==> config.mk <==
export PLATFORM = asap7
export DESIGN_NAME = flag_stall_unit
export DESIGN_NICKNAME = d
export VERILOG_FILES = /design/src/rtl/cpu_pkg.sv /design/src/rtl/flag_reg.sv /design/src/rtl/flag_stall_unit.sv
export SDC_FILE = /design/constraint.sdc
export NUM_CORES = 1
export LEC_CHECK = 0
export ABC_CLOCK_PERIOD_IN_PS = 178
export BUFFER_PORTS_ARGS = -buffer_cell BUFx2_ASAP7_75t_R
export CORE_AREA = 1 1 5.1 5.3
export CORNER = BC
export CTS_BUF_LIST = BUFx8_ASAP7_75t_R
export DETAILED_ROUTE_END_ITERATION = 6
export DIE_AREA = 0 0 6.1 6.3
export GPL_TIMING_DRIVEN = 1
export PLACE_DENSITY = 0.75
export SKIP_LAST_GASP = 1
export SLEW_MARGIN = 20
export SYNTH_ARGS = -nofsm -noshare
export SYNTH_HDL_FRONTEND = slang
export SYNTH_HIERARCHICAL = 1
export SYNTH_MINIMUM_KEEP_SIZE = 0
export SYNTH_SLANG_ARGS = --single-unit
export TNS_END_PERCENT = 30
==> constraint.sdc <==
# times in ps, capacitances in fF
create_clock -name clk -period 178 [get_ports clk]
set_input_delay 17.8 -clock clk [delete_from_list [all_inputs] [get_ports clk]]
set_output_delay 17.8 -clock clk [all_outputs]
set_load 10 [all_outputs]
==> src/rtl/cpu_pkg.sv <==
// Shared CPU definitions used by the flag/stall logic and the branch decoder.
// Holds the 4-bit opcode map, condition flag bit positions inside the
// {Z, V, N} flag vector, and the 3-bit ccc branch condition encodings.
package cpu_pkg;

    typedef enum logic [3:0] {
        OP_ADD    = 4'h0,
        OP_SUB    = 4'h1,
        OP_XOR    = 4'h2,
        OP_RED    = 4'h3,
        OP_SLL    = 4'h4,
        OP_SRA    = 4'h5,
        OP_ROR    = 4'h6,
        OP_PADDSB = 4'h7,
        OP_LW     = 4'h8,
        OP_SW     = 4'h9,
        OP_LLB    = 4'hA,
        OP_LHB    = 4'hB,
        OP_B      = 4'hC,
        OP_BR     = 4'hD,
        OP_PCS    = 4'hE,
        OP_HLT    = 4'hF
    } opcode_t;

    localparam int FLAG_Z = 2;
    localparam int FLAG_V = 1;
    localparam int FLAG_N = 0;

    typedef enum logic [2:0] {
        CCC_NEQ  = 3'b000,
        CCC_EQ   = 3'b001,
        CCC_GT   = 3'b010,
        CCC_LT   = 3'b011,
        CCC_GTE  = 3'b100,
        CCC_LTE  = 3'b101,
        CCC_OVFL = 3'b110,
        CCC_UNC  = 3'b111
    } ccc_t;

endpackage

==> src/rtl/flag_reg.sv <==
// Condition flag register with an independent write enable per bit.
// Bits whose enable is low keep their value; synchronous active-high reset
// clears all bits.
//   clk  : system clock
//   rst  : synchronous active-high reset
//   we   : per-bit write enables
//   d    : new flag values
//   q    : registered flags
module flag_reg #(
    parameter int W = 3
) (
    input  logic         clk,
    input  logic         rst,
    input  logic [W-1:0] we,
    input  logic [W-1:0] d,
    output logic [W-1:0] q
);

    always_ff @(posedge clk) begin
        if (rst) begin
            q <= '0;
        end else begin
            for (int i = 0; i < W; i++) begin
                if (we[i]) q[i] <= d[i];
            end
        end
    end

endmodule

==> src/rtl/flag_stall_unit.sv <==
// Producer side of the branch-decision interface. Updates the {Z, V, N}
// condition flags from the EX-stage ALU result, registers the "ID stalled
// last cycle" indication, and flags a BR in ID whose target register is
// still being produced by EX or by a load in MEM.
//   clk, rst                 : system clock, synchronous active-high reset
//   ex_valid/opcode/result/ovfl : EX-stage instruction and ALU outcome
//   ex_rd, ex_regwrite       : EX-stage destination register write
//   mem_rd, mem_memread      : MEM-stage load destination
//   id_opcode, id_rs         : ID-stage instruction and BR source register
//   stall_en, flush          : stall request / taken-branch flush
//   flags                    : {Z, V, N}
//   has_stalled              : ID was stalled in the previous cycle
//   br_hazard                : BR in ID must wait for its register
module flag_stall_unit
    import cpu_pkg::*;
#(
    parameter int DW = 16
) (
    input  logic          clk,
    input  logic          rst,
    input  logic          ex_valid,
    input  logic [3:0]    ex_opcode,
    input  logic [DW-1:0] ex_result,
    input  logic          ex_ovfl,
    input  logic [3:0]    ex_rd,
    input  logic          ex_regwrite,
    input  logic [3:0]    mem_rd,
    input  logic          mem_memread,
    input  logic [3:0]    id_opcode,
    input  logic [3:0]    id_rs,
    input  logic          stall_en,
    input  logic          flush,
    output logic [2:0]    flags,
    output logic          has_stalled,
    output logic          br_hazard
);

    logic [2:0] flag_we;
    logic [2:0] flag_d;

    // Data is always computed; the enables alone decide which bits move.
    always_comb begin
        flag_we         = '0;
        flag_d          = '0;
        flag_d[FLAG_Z]  = (ex_result == '0);
        flag_d[FLAG_V]  = ex_ovfl;
        flag_d[FLAG_N]  = ex_result[DW-1];
        if (ex_valid) begin
            case (opcode_t'(ex_opcode))
                OP_ADD, OP_SUB: flag_we = 3'b111;
                OP_XOR, OP_SLL, OP_SRA, OP_ROR: flag_we[FLAG_Z] = 1'b1;
                default: flag_we = '0;
            endcase
        end
    end

    flag_reg #(.W(3)) u_flag_reg (
        .clk (clk),
        .rst (rst),
        .we  (flag_we),
        .d   (flag_d),
        .q   (flags)
    );

    // Flush kills any stall sequence in progress.
    always_ff @(posedge clk) begin
        if (rst) has_stalled <= 1'b0;
        else     has_stalled <= stall_en & ~flush;
    end

    logic ex_dep;
    logic mem_dep;

    assign ex_dep    = ex_regwrite && (ex_rd == id_rs);
    assign mem_dep   = mem_memread && (mem_rd == id_rs);
    // R0 is hardwired zero, so it can never be pending.
    assign br_hazard = (opcode_t'(id_opcode) == OP_BR) && (id_rs != 4'd0)
                       && (ex_dep || mem_dep);

endmodule

Word level (Yosys, flattened, before mapping)
Cells that the tools add are included.

Flip-flop bits (word level): 4. Bits in latches: 0. Bits in writable memories: 0. ROM bits: 0. Input bits: 44. Output and inout port bits: 5. Word-level logic and storage cells: 27. Memories kept: 0.

Add/subtract/negate cells: 0. Multipliers: 0. Divide/modulo/power cells: 0. Order comparisons: 0. Equality and inequality tests: 8. Shifts and indexed selects: 0. Multiplexer cells: 3. Bitwise operators: 2. Reduce and logical (&&, ||, !) cells: 10.

Operators by type and width (count): zero test 16 bit (1); equality test 4 x 3 -> 1 bit, second input constant (3); equality test 4 bit (2); OR reduction 6 bit (1); equality test 4 x 1 -> 1 bit, second input constant (1); equality test 4 x 2 -> 1 bit, second input constant (1); equality test 4 bit, second input constant (1); logical AND 1 bit (4); zero test 4 bit (1); nonzero test 4 bit (1); two-way mux 3 bit (1); two-way mux 2 bit (1); OR reduction 2 bit (1); AND 1 bit (1); logical OR 1 bit (1); two-way mux 1 bit (1); inverter 1 bit (1).

Logic depth before layout (Yosys ltp)
Gate-level depths: netlist of the first run.

Depth in word-level cells: 4. Depth in mapped cells: 5. Gate-level depth less buffers: 5.

Cells and area by module
Netlist of the first run, hierarchy kept.

Modules (own cells, without submodules): flag_stall_unit (instances 1, cells an instance 30, area each 3.368 µm², sequential area each 0.292 µm²); flag_reg (instances 1, cells an instance 15, area each 1.881 µm², sequential area each 0.875 µm²).

Least setup slack after synthesis of the first run
No wires, ideal clock.

Path kind: input port to flip-flop. From: in ex_result[5]. To: reg u_flag_reg.q[2]. Setup time: 15.4 ps. Data arrival time: 101.4 ps. Required time: 162.6 ps. Setup slack: 61.3 ps. Stages on the path: 5. Path buffers: 0. Cells stage by stage: OR4x1 > OR5x1 > NOR2x1 > NAND2x1 > AOI21x1.

Word-level cells in the longest chain between the ends: 1.

Ends and longest elaborated chain: from (decl) (line flag_stall_unit.sv:23) `input logic [DW-1:0] ex_result,`; zero test 16 bit (line flag_stall_unit.sv:45) `flag_d[FLAG_Z] = (ex_result == '0);`; via flag_d[2] (line flag_stall_unit.sv:39) `logic [2:0] flag_d;`; to (signal, indexed assignment) (line flag_reg.sv:24) `if (we[i]) q[i] <= d[i];`; to (decl) (line flag_reg.sv:16) `output logic [W-1:0] q`.

The timed path passes the listed nets, and every way through them passes these cells. A chain may end at the register's enable or synchronous reset.

Worst setup path after layout of the first run
From: in id_rs[0]. To: out br_hazard.

Word-level cells in the longest chain between the ends: 4. Elaborated cells on any way between the ends: 8. Those cells by class: eq/ne (2); reduce/logical (6).

Ends and longest elaborated chain: from (decl) (line flag_stall_unit.sv:30) `input logic [3:0] id_rs,`; equality test 4 bit, on equally long branches (line flag_stall_unit.sv:74, flag_stall_unit.sv:75); logical AND 1 bit, on equally long branches (line flag_stall_unit.sv:74, flag_stall_unit.sv:75); logical OR 1 bit (line flag_stall_unit.sv:78) `&& (ex_dep || mem_dep);`; logical AND 1 bit * (line flag_stall_unit.sv:78); to (decl) (line flag_stall_unit.sv:35) `output logic br_hazard`.

Every way passes the cells marked *; elsewhere a longest branch is shown, timed or not.

==> results of run 1 <==
## power groups by stage
stage	Clock [mW]	Sequential (mW)	Combinational (mW)
finish	0.0914	0.0355	0.0453
floorplan	0	0.0361	0.0182
global route	0.0940	0.0355	0.0471
detailed placement	0	0.0361	0.0444
CTS	0.0916	0.0355	0.0454
global placement	0	0.0361	0.0440
## cells in the mapped netlist, drive strengths merged
library cell  count
OA21              1
AND3              1
OR5               2
OR2               3
AND5              2
OA211             1
OR4               4
NOR2              1
NAND2             4
AOI21             3
AND4              1
XNOR2             7
DFFHQN            4
AOI211            1
INV              10
## cell families (layout without fill, tap and decap cells)
kind of cell / after synthesis / after routing
AOI/OAI and AO/OA: 6 / 6
xor gates and xnor gates: 7 / 7
buffers and inverters: 10 / 63
DFF: 4 / 4
and+or+nand+nor: 18 / 18
## stage by stage
| step | setup WS (ps) | utilization, % | hold slack, ps |
|---|---|---|---|
| 2_1_floorplan | 61.26 | - | 12.53 |
| 3_3_place_gp | 30.87 | 58.67 | 29.03 |
| 3_5_place_dp | 28.71 | 58.67 | 29.10 |
| 4_1_cts | 28.71 | 62.76 | 1.886 |
| 5_1_grt | 25.62 | 62.76 | 2.247 |
| 6_report | 29.01 | 62.76 | 1.847 |
## sequential cells by signal (all words and copies together) (netlist names)
name / flops
u_flag_reg/q: 3
has_stalled: 1
## worst max path at each step
stage,start,to,slack (ps),cells after the start
final,id_rs[0],br_hazard,29,6
after CTS,id_rs[0],br_hazard,29,6
after detailed placement,id_rs[0],br_hazard,29,6
after floorplan,ex_result[5],u_flag_reg/q[2]$_SDFFE_PP0P_,61,5
after global routing,id_rs[0],br_hazard,26,6
after global placement,id_rs[0],br_hazard,31,6
## worst reg2reg max path, stage delays in order (launching register included)
cell and delay, ps:
DFFHQNx1 36, OR2x2 20, AOI21x1 8
## layout make-up
type	count	area, um^2
Tap cell	30	0.8748
Inverter	10	0.4374
Fill cell	98	6.109
Sequential cell	4	1.166
Timing Repair Buffer	50	3.645
Clock buffer	3	0.5249
Multi-Input combinational cell	31	3.645
## routing by layer
layer	track usage, %	up-vias	part of all wire [%]
M5	4.570	0	12
M2	8.086	296	28
M3	9.357	61	39
M4	6.307	22	20
M1	-	260	-
M7	0	-	0
M6	0	0	0
## timing repair
action | in CTS | in global routing
setup buffers | 0 | 0
endpoints found under the setup margin | 0 | 0
hold endpoints to repair | 4 | 0
hold buffers | 2 | 0
==> flow_summary.toml, run 1 <==
[synth]
yosysWarnings = 33
synthXorXnorAreaFrac_pct = 21.67
synth_largest_area_cell = "DFFHQNx1"
post_synth_and_or_nand_nor_area_fraction_pct = 33.61
synthTopCellsByArea = "DFFHQNx1, XNOR2x2, INVx1"
ys_ff_latch = 4
synthAdderAreaFrac_pct = 0
synth_cells = 45
syn_area_per_cell_um2 = 0.1166
synth.top_cell.area_share_pct = 22.22
ys_seq_area_share_pct = 22.22
synth_comb_area_leader = "simple AND/OR/NAND/NOR gates"
syn_area_um2 = 5.249
syn_nets = 89
ys_types = 16
synth_compound_area_share_pct = 14.17

[power_and_ir_drop]
switchingPower_mw = 0.03236
p_leak_nw = 6.258
switching_share_pct = 18.79
p_int_mw = 0.1398
power.density_nw_per_um2 = 16730
finalPower_mw = 0.1722
power_frac_comb_pct = 26.3
clockPowerShare_pct = 53.1
pwr-share-seq_pct = 20.6
ir_drop_v = 0.005479

[worst_setup_path]
r2r_end = "u_flag_reg/q[2]$_SDFFE_PP0P_"
path_cells = "BUFx2, XNOR2x1, OA211x2, AND4x1, OA21x2, BUFx2"
r2r_start = "u_flag_reg/q[2]$_SDFFE_PP0P_"
cp_common_cell = "BUFx2"
r2r_slack_ps = 104
path_max_fanout = 3
max_stage_delay_ps = 25
path_class = "input port to output pin"
r2r_cells = 2
crit_family = "buffers and inverters"
cp_slowest_cell = "BUFx2"
critPathBufInv = 2
start_kind = "input port"
critPathArrivalTime_ps = 131
required_ps = 160
end_kind = "output pin"

[min_path]
hp-start = "flush"
hold_path.class = "input port to flip-flop"
hold_end = "has_stalled$_SDFF_PP0_"
holdPathStages = 3

[grt]
grt_usage_pct = 5.597
gr-total-overflow = 0
grt_first_pass_wirelength_um = 267
grt_max_degree = 5
grt_pass1_vias = 720

[timing]
maxSlewViolCount = 0
fmax_mhz = 6712
worst_slew_pin_slew_ps = 35.62
fin_crit_sh_pct = 83.70
rsz0062_at_grt = "false"
relSlewSlack_pct = 88.87
fin_skew_ps = 0
final.setup.tns_ps = 0
setup_viol = 0
period_needed_ps = 149.0
final-hold-violation-count = 0

[finish]
post-route-cell-area_um2 = 10.29
drive_gt1_share_pct = 65.31
syn2layout_area_growth_pct = 96.10
n_antenna_cell = 0
finalNetCount = 144
layout_commonest_cell = "BUFx2"
mostFrequentLayoutCells = "BUFx2, INVx1, XNOR2x2"
instances_no_fill = 128

[clock_tree]
cts_tree = "built"
clock-root-buffer = "BUFx8"
cts_resized = 0
cts.sinks = 4
htree_levels = 1
clk_path_buf_depth = 2
clk_latency_ps = 30
clk_pin_slew_ps = 7
cts_buffers = 3

[die]
core-area_um2 = 16.40
dieHeight_um = 6.300
dieArea_um2 = 38.43
rows = 15
initial_core_util_pct = 32.00
die_w_um = 6.100
ios = 49

[placed_design]
postPlaceCellArea_um2 = 9.623
hpwl_um = 151.5
portBuffers = 48
post-place-cells = 123
gp_congestion = 0.5174

[route]
drt.antenna.violating_nets = 0
wl_m2_um = 46
viasPerCell = 4.992
vias = 639
wl_per_cell_um = 1.273
m4_wirelength_um = 33
wl_m3_um = 63
wirelength_um = 163
first_iter_violations = 0
drc = 0
first_pass_iters = 1

[job]
maxCapViolations = 0

[outcome]
status = "finished, final reports clean"
No activity file was read; power rests on OpenSTA's default activity.
==> run 2: changes to the inputs <==
--- a/config.mk
+++ b/config.mk
@@ -5,15 +5,15 @@
 export SDC_FILE = /design/constraint.sdc
 export NUM_CORES = 1
 export LEC_CHECK = 0
-export ABC_CLOCK_PERIOD_IN_PS = 178
+export ABC_CLOCK_PERIOD_IN_PS = 130
 export BUFFER_PORTS_ARGS = -buffer_cell BUFx2_ASAP7_75t_R
-export CORE_AREA = 1 1 5.1 5.3
+export CORE_MARGIN = 1
+export CORE_UTILIZATION = 32
 export CORNER = BC
 export CTS_BUF_LIST = BUFx8_ASAP7_75t_R
 export DETAILED_ROUTE_END_ITERATION = 6
-export DIE_AREA = 0 0 6.1 6.3
 export GPL_TIMING_DRIVEN = 1
-export PLACE_DENSITY = 0.75
+export PLACE_DENSITY = 0.78
 export SKIP_LAST_GASP = 1
 export SLEW_MARGIN = 20
 export SYNTH_ARGS = -nofsm -noshare
==> constraint.sdc (replaced) <==
# times in ps, capacitances in fF
create_clock -name clk -period 130 [get_ports clk]
set_input_delay 13 -clock clk [delete_from_list [all_inputs] [get_ports clk]]
set_output_delay 13 -clock clk [all_outputs]
set_load 10 [all_outputs]
==> run 2 against run 1 <==
Register-to-register slack lost 48 ps. Combinational power is 42% higher. Cell area increased by 2.5%. Die area fell by 4.8%. Core utilization up 7.1 points. Critical path type unchanged. Largest cell class is now non-clock buffers.
==> flow_summary.toml, run 2 (synthesis gave the netlist of run 1 again) <==
[worst_setup_path]
required_ps = 117
path_max_fanout = 3
cp_slowest_cell = "AND4x1"
start_kind = "input port"
end_kind = "output pin"
path_cells = "BUFx3, XNOR2x1, OA211x2, AND4x1, OA21x2, BUFx6f"
path_class = "input port to output pin"
critPathArrivalTime_ps = 114
max_stage_delay_ps = 20

[timing]
fin_crit_sh_pct = 98.04
maxSlewViolCount = 0
period_needed_ps = 127.5
worst_slew_pin_slew_ps = 34.70
relSlewSlack_pct = 89.16
fmax_mhz = 7846
rsz0062_at_grt = "false"
setup_viol = 0
final-hold-violation-count = 0
fin_skew_ps = 0
timing.hold.ws_ps = 1.064
final.setup.tns_ps = 0

[clock_tree]
htree_levels = 1
clk_path_buf_depth = 2
cts_tree = "built"
clk_pin_slew_ps = 6
clock-root-buffer = "BUFx8"
clk_latency_ps = 30
cts_buffers = 3
cts.sinks = 4

[min_path]
hold_path.class = "input port to flip-flop"

[placed_design]
gp_congestion = 0.5297
portBuffers = 48
post-place-cells = 122
hpwl_um = 150.3

[power_and_ir_drop]
power.density_nw_per_um2 = 22480
finalPower_mw = 0.2373
ir_drop_v = 0.008532
p_leak_nw = 6.581

[route]
drc = 0
wl_per_cell_um = 1.248
drt.antenna.violating_nets = 0
wirelength_um = 161
first_iter_violations = 4
viasPerCell = 4.760
first_pass_iters = 2
vias = 614

[job]
maxCapViolations = 0

[die]
die_w_um = 6.050
initial_core_util_pct = 34.75
dieHeight_um = 6.050
dieArea_um2 = 36.60
ios = 49
rows = 14
core-area_um2 = 15.10

[finish]
reg_top3 = "u_flag_reg/q: 3 flops, has_stalled: 1 flops"
mostFrequentLayoutCells = "BUFx2, INVx1, XNOR2x2"
fill_cells = 91
drive_gt1_share_pct = 66.34
layout_commonest_cell = "BUFx2"
largest-register = "u_flag_reg/q"
syn2layout_area_growth_pct = 101.1
largest_register_ffs = 3
ff_latch_area_um2 = 1.166
finalNetCount = 147
n_antenna_cell = 0
instances_no_fill = 129
fin_util_pct = 69.88
multiInputGateArea_um2 = 3.645

[grt]
grt_usage_pct = 6.183
grt_pass1_vias = 683
gr-total-overflow = 0
grt_max_degree = 5
grt_first_pass_wirelength_um = 275

[outcome]
status = "finished, final reports clean"
[run 2: changes by cell type in the layout (fill, tap and decap cells not counted)]
cell	before	now
BUFx3	0	2
BUFx6f	0	1
[run 2: layout make-up]
class	count	area share, %
clock buffer	3	4.972
multi-input combinational	31	34.53
sequential	4	11.05
timing repair buffer	53	37.57
inverter	10	4.144
tap	28	7.735
[run 2: worst paths after layout]
path	start	to	slack (ps)	cells past startpoint
setup / recovery	id_rs[0]	br_hazard	3	6
hold / removal	ex_result[15]	u_flag_reg/q[0]$_SDFFE_PP0P_	1	3
setup reg to reg	u_flag_reg/q[1]$_SDFFE_PP0P_	u_flag_reg/q[1]$_SDFFE_PP0P_	56	2
hold reg to reg	u_flag_reg/q[2]$_SDFFE_PP0P_	u_flag_reg/q[2]$_SDFFE_PP0P_	47	2
[run 2: critical path, delay by kind of cell]
kind,cells,cell delay (ps)
compound gates,2,36
xor+xnor,1,15
buf+inv,2,28
simple gates,1,20
[run 2: power breakdown]
part | switching, mW | internal, mW
clock | 0.0208 | 0.104
sequential | 0.000375 | 0.0482
combinational | 0.0227 | 0.0416
[run 2: layer usage]
| layer | vias to the layer above | routed length (um) | GRT usage [%] | share of wire (%) |
|---|---|---|---|---|
| M7 | - | 0 | 0 | 0 |
| M6 | 0 | 0 | 0 | 0 |
| M5 | 0 | 19 | 4.294 | 12 |
| M4 | 21 | 35 | 6.921 | 22 |
| M3 | 58 | 67 | 10.69 | 42 |
| M2 | 269 | 39 | 9.312 | 24 |
| M1 | 266 | - | - | - |
[run 2: stage by stage]
step	instance area [um^2]	worst slack, ps
after floorplan	5.249	18.06
after global placement	9.652	-8.127
after detailed placement	9.652	-9.353
after CTS	10.56	1.861
after global routing	10.56	0.3670
final	10.56	2.543
[run 2: timing repair]
action | in CTS | in global routing
pin swaps | 0 | 1
hold buffers | 4 | 0
resized for setup | 4 | 0
endpoints found under the setup margin | 1 | 1
setup buffers | 0 | 0
gates cloned | 0 | 0
hold endpoints to repair | 4 | 0
==> run 3: changes to the inputs <==
--- a/config.mk
+++ b/config.mk
@@ -5,15 +5,17 @@
 export SDC_FILE = /design/constraint.sdc
 export NUM_CORES = 1
 export LEC_CHECK = 0
-export ABC_CLOCK_PERIOD_IN_PS = 130
+export ABC_CLOCK_PERIOD_IN_PS = 160
 export BUFFER_PORTS_ARGS = -buffer_cell BUFx2_ASAP7_75t_R
-export CORE_MARGIN = 1
-export CORE_UTILIZATION = 32
+export CORE_AREA = 1 1 5.1 5.3
 export CORNER = BC
 export CTS_BUF_LIST = BUFx8_ASAP7_75t_R
+export CTS_CLUSTER_DIAMETER = 10
+export CTS_CLUSTER_SIZE = 12
 export DETAILED_ROUTE_END_ITERATION = 6
+export DIE_AREA = 0 0 6.1 6.3
 export GPL_TIMING_DRIVEN = 1
-export PLACE_DENSITY = 0.78
+export PLACE_DENSITY = 0.75
 export SKIP_LAST_GASP = 1
 export SLEW_MARGIN = 20
 export SYNTH_ARGS = -nofsm -noshare
==> constraint.sdc (replaced) <==
# times in ps, capacitances in fF
create_clock -name clk -period 160 [get_ports clk]
set_input_delay 16 -clock clk [delete_from_list [all_inputs] [get_ports clk]]
set_output_delay 16 -clock clk [all_outputs]
set_load 10 [all_outputs]
==> run 3 against run 2 <==
Via count rose by 5.2%. Core utilization fell by 6.7 points. Critical path depth did not move. Worst hold slack improved by 1.8 ps. Sequential share of layout area rose by 0.20 points. Wire length fell by 1.2%. Combinational power fell by 21%. Largest power group unchanged. Sequential power fell by 19%.
==> flow_summary.toml, run 3 (synthesis gave the netlist of run 1 again) <==
[outcome]
status = "finished, final reports clean"

[clock_tree]
cts_tree = "built"
clock-root-buffer = "BUFx8"
cts_setup_buffers = 0
cts.sinks = 4
hold_buffers = 3
cts_resized = 0
htree_levels = 1
clk_latency_ps = 30
clk_pin_slew_ps = 6
clk_path_buf_depth = 2
cts_buffers = 3

[power_and_ir_drop]
switching_share_pct = 18.60
ir_drop_v = 0.006739
clockPowerShare_pct = 53.0
finalPower_mw = 0.1915
power.density_nw_per_um2 = 18470
switchingPower_mw = 0.03561
pwr-share-seq_pct = 20.6
p_leak_nw = 6.312
power_frac_comb_pct = 26.4
p_int_mw = 0.1559

[finish]
mostFrequentLayoutCells = "BUFx2, INVx1, XNOR2x2"
n_antenna_cell = 0
instances_no_fill = 129
fin_util_pct = 63.20
post-route-cell-area_um2 = 10.37
multiInputGateArea_um2 = 3.645
largest_register_ffs = 3
finalNetCount = 145
drive_gt1_share_pct = 65.66
ff_latch_area_um2 = 1.166
reg_top3 = "u_flag_reg/q: 3 flops, has_stalled: 1 flops"
syn2layout_area_growth_pct = 97.49
fill_cells = 105
largest-register = "u_flag_reg/q"
layout_commonest_cell = "BUFx2"

[placed_design]
postPlaceCellArea_um2 = 9.623
gp_congestion = 0.5177
pre_cts_slack_ps = 14.80
hpwl_um = 148.6
post-place-cells = 123
portBuffers = 48

[min_path]
hold_path.class = "input port to flip-flop"

[worst_setup_path]
critPathArrivalTime_ps = 129
path_max_fanout = 3
r2r_end = "u_flag_reg/q[2]$_SDFFE_PP0P_"
cp_common_cell = "BUFx2"
start_kind = "input port"
setup.worst_path.end = "br_hazard"
r2r_cells = 2
path_class = "input port to output pin"
required_ps = 144
path_cells = "BUFx2, XNOR2x1, OA211x2, AND4x1, OA21x2, BUFx2"
end_kind = "output pin"
critPathLaunch = "id_rs[0]"
r2r_slack_ps = 85
cp_slowest_cell = "BUFx2"
max_stage_delay_ps = 25
r2r_start = "u_flag_reg/q[2]$_SDFFE_PP0P_"

[route]
wl_per_cell_um = 1.233
m4_wirelength_um = 33
first_iter_violations = 0
drc = 0
wl_m2_um = 46
drt.antenna.violating_nets = 0
viasPerCell = 5.008
wirelength_um = 159
wl_m3_um = 58
vias = 646
first_pass_iters = 1

[job]
maxCapViolations = 0

[timing]
relSlewSlack_pct = 88.85
fmax_mhz = 6913
fin_crit_sh_pct = 90.41
fin_skew_ps = 0
period_needed_ps = 144.7
setup_viol = 0
final.setup.tns_ps = 0
worst_slew_pin_slew_ps = 35.69
final-hold-violation-count = 0
maxSlewViolCount = 0
rsz0062_at_grt = "false"
layout_setup_ws_ps = 15.34
timing.hold.ws_ps = 2.847

[grt]
grt_pass1_vias = 725
grt_usage_pct = 5.579
grt_first_pass_wirelength_um = 265
gr-total-overflow = 0
grt_max_degree = 5

[die]
rows = 15
die_w_um = 6.100
initial_core_util_pct = 32.00
ios = 49
dieArea_um2 = 38.43
dieHeight_um = 6.300
core-area_um2 = 16.40
==> run 3: worst min path at each step <==
stage | startpoint | to | slack (ps) | cells past startpoint
2_1_floorplan | rst | u_flag_reg/q[0]$_SDFFE_PP0P_ | 11 | 1
3_3_place_gp | stall_en | has_stalled$_SDFF_PP0_ | 27 | 2
3_5_place_dp | stall_en | has_stalled$_SDFF_PP0_ | 27 | 2
4_1_cts | ex_ovfl | u_flag_reg/q[1]$_SDFFE_PP0P_ | 3 | 3
5_1_grt | ex_ovfl | u_flag_reg/q[1]$_SDFFE_PP0P_ | 3 | 3
6_report | ex_ovfl | u_flag_reg/q[1]$_SDFFE_PP0P_ | 3 | 3
==> run 3: area by class of cell <==
type / instances / share of cell area, %
well taps: 30 / 8.439
flip-flops and latches: 4 / 11.25
clock buffers: 3 / 5.063
multi-input cells: 31 / 35.16
repair buffers: 51 / 35.86
inverters: 10 / 4.219
==> run 3: layer usage <==
| metal | share of wire [%] | track usage (%) | vias to the layer above |
|---|---|---|---|
| M4 | 21 | 6.307 | 24 |
| M7 | 0 | 0 | - |
| M1 | - | - | 263 |
| M2 | 29 | 7.992 | 291 |
| M3 | 36 | 8.788 | 68 |
| M6 | 0 | 0 | 0 |
| M5 | 13 | 5.332 | 0 |
==> run 3: power groups by stage <==
stage / sequential (mW) / combinational (mW) / clock [mW]
final: 0.0395 / 0.0506 / 0.101
after global routing: 0.0395 / 0.0527 / 0.104
after CTS: 0.0395 / 0.0508 / 0.103
after detailed placement: 0.0402 / 0.0494 / 0
after global placement: 0.0402 / 0.0490 / 0
after floorplan: 0.0402 / 0.0203 / 0
==> run 3: critical path: cells and delay by family <==
kind	cells	cell delay [ps]
AO/OA/AOI/OAI	2	35
XOR/XNOR	1	16
buffers and inverters	2	39
AND/OR/NAND/NOR	1	20
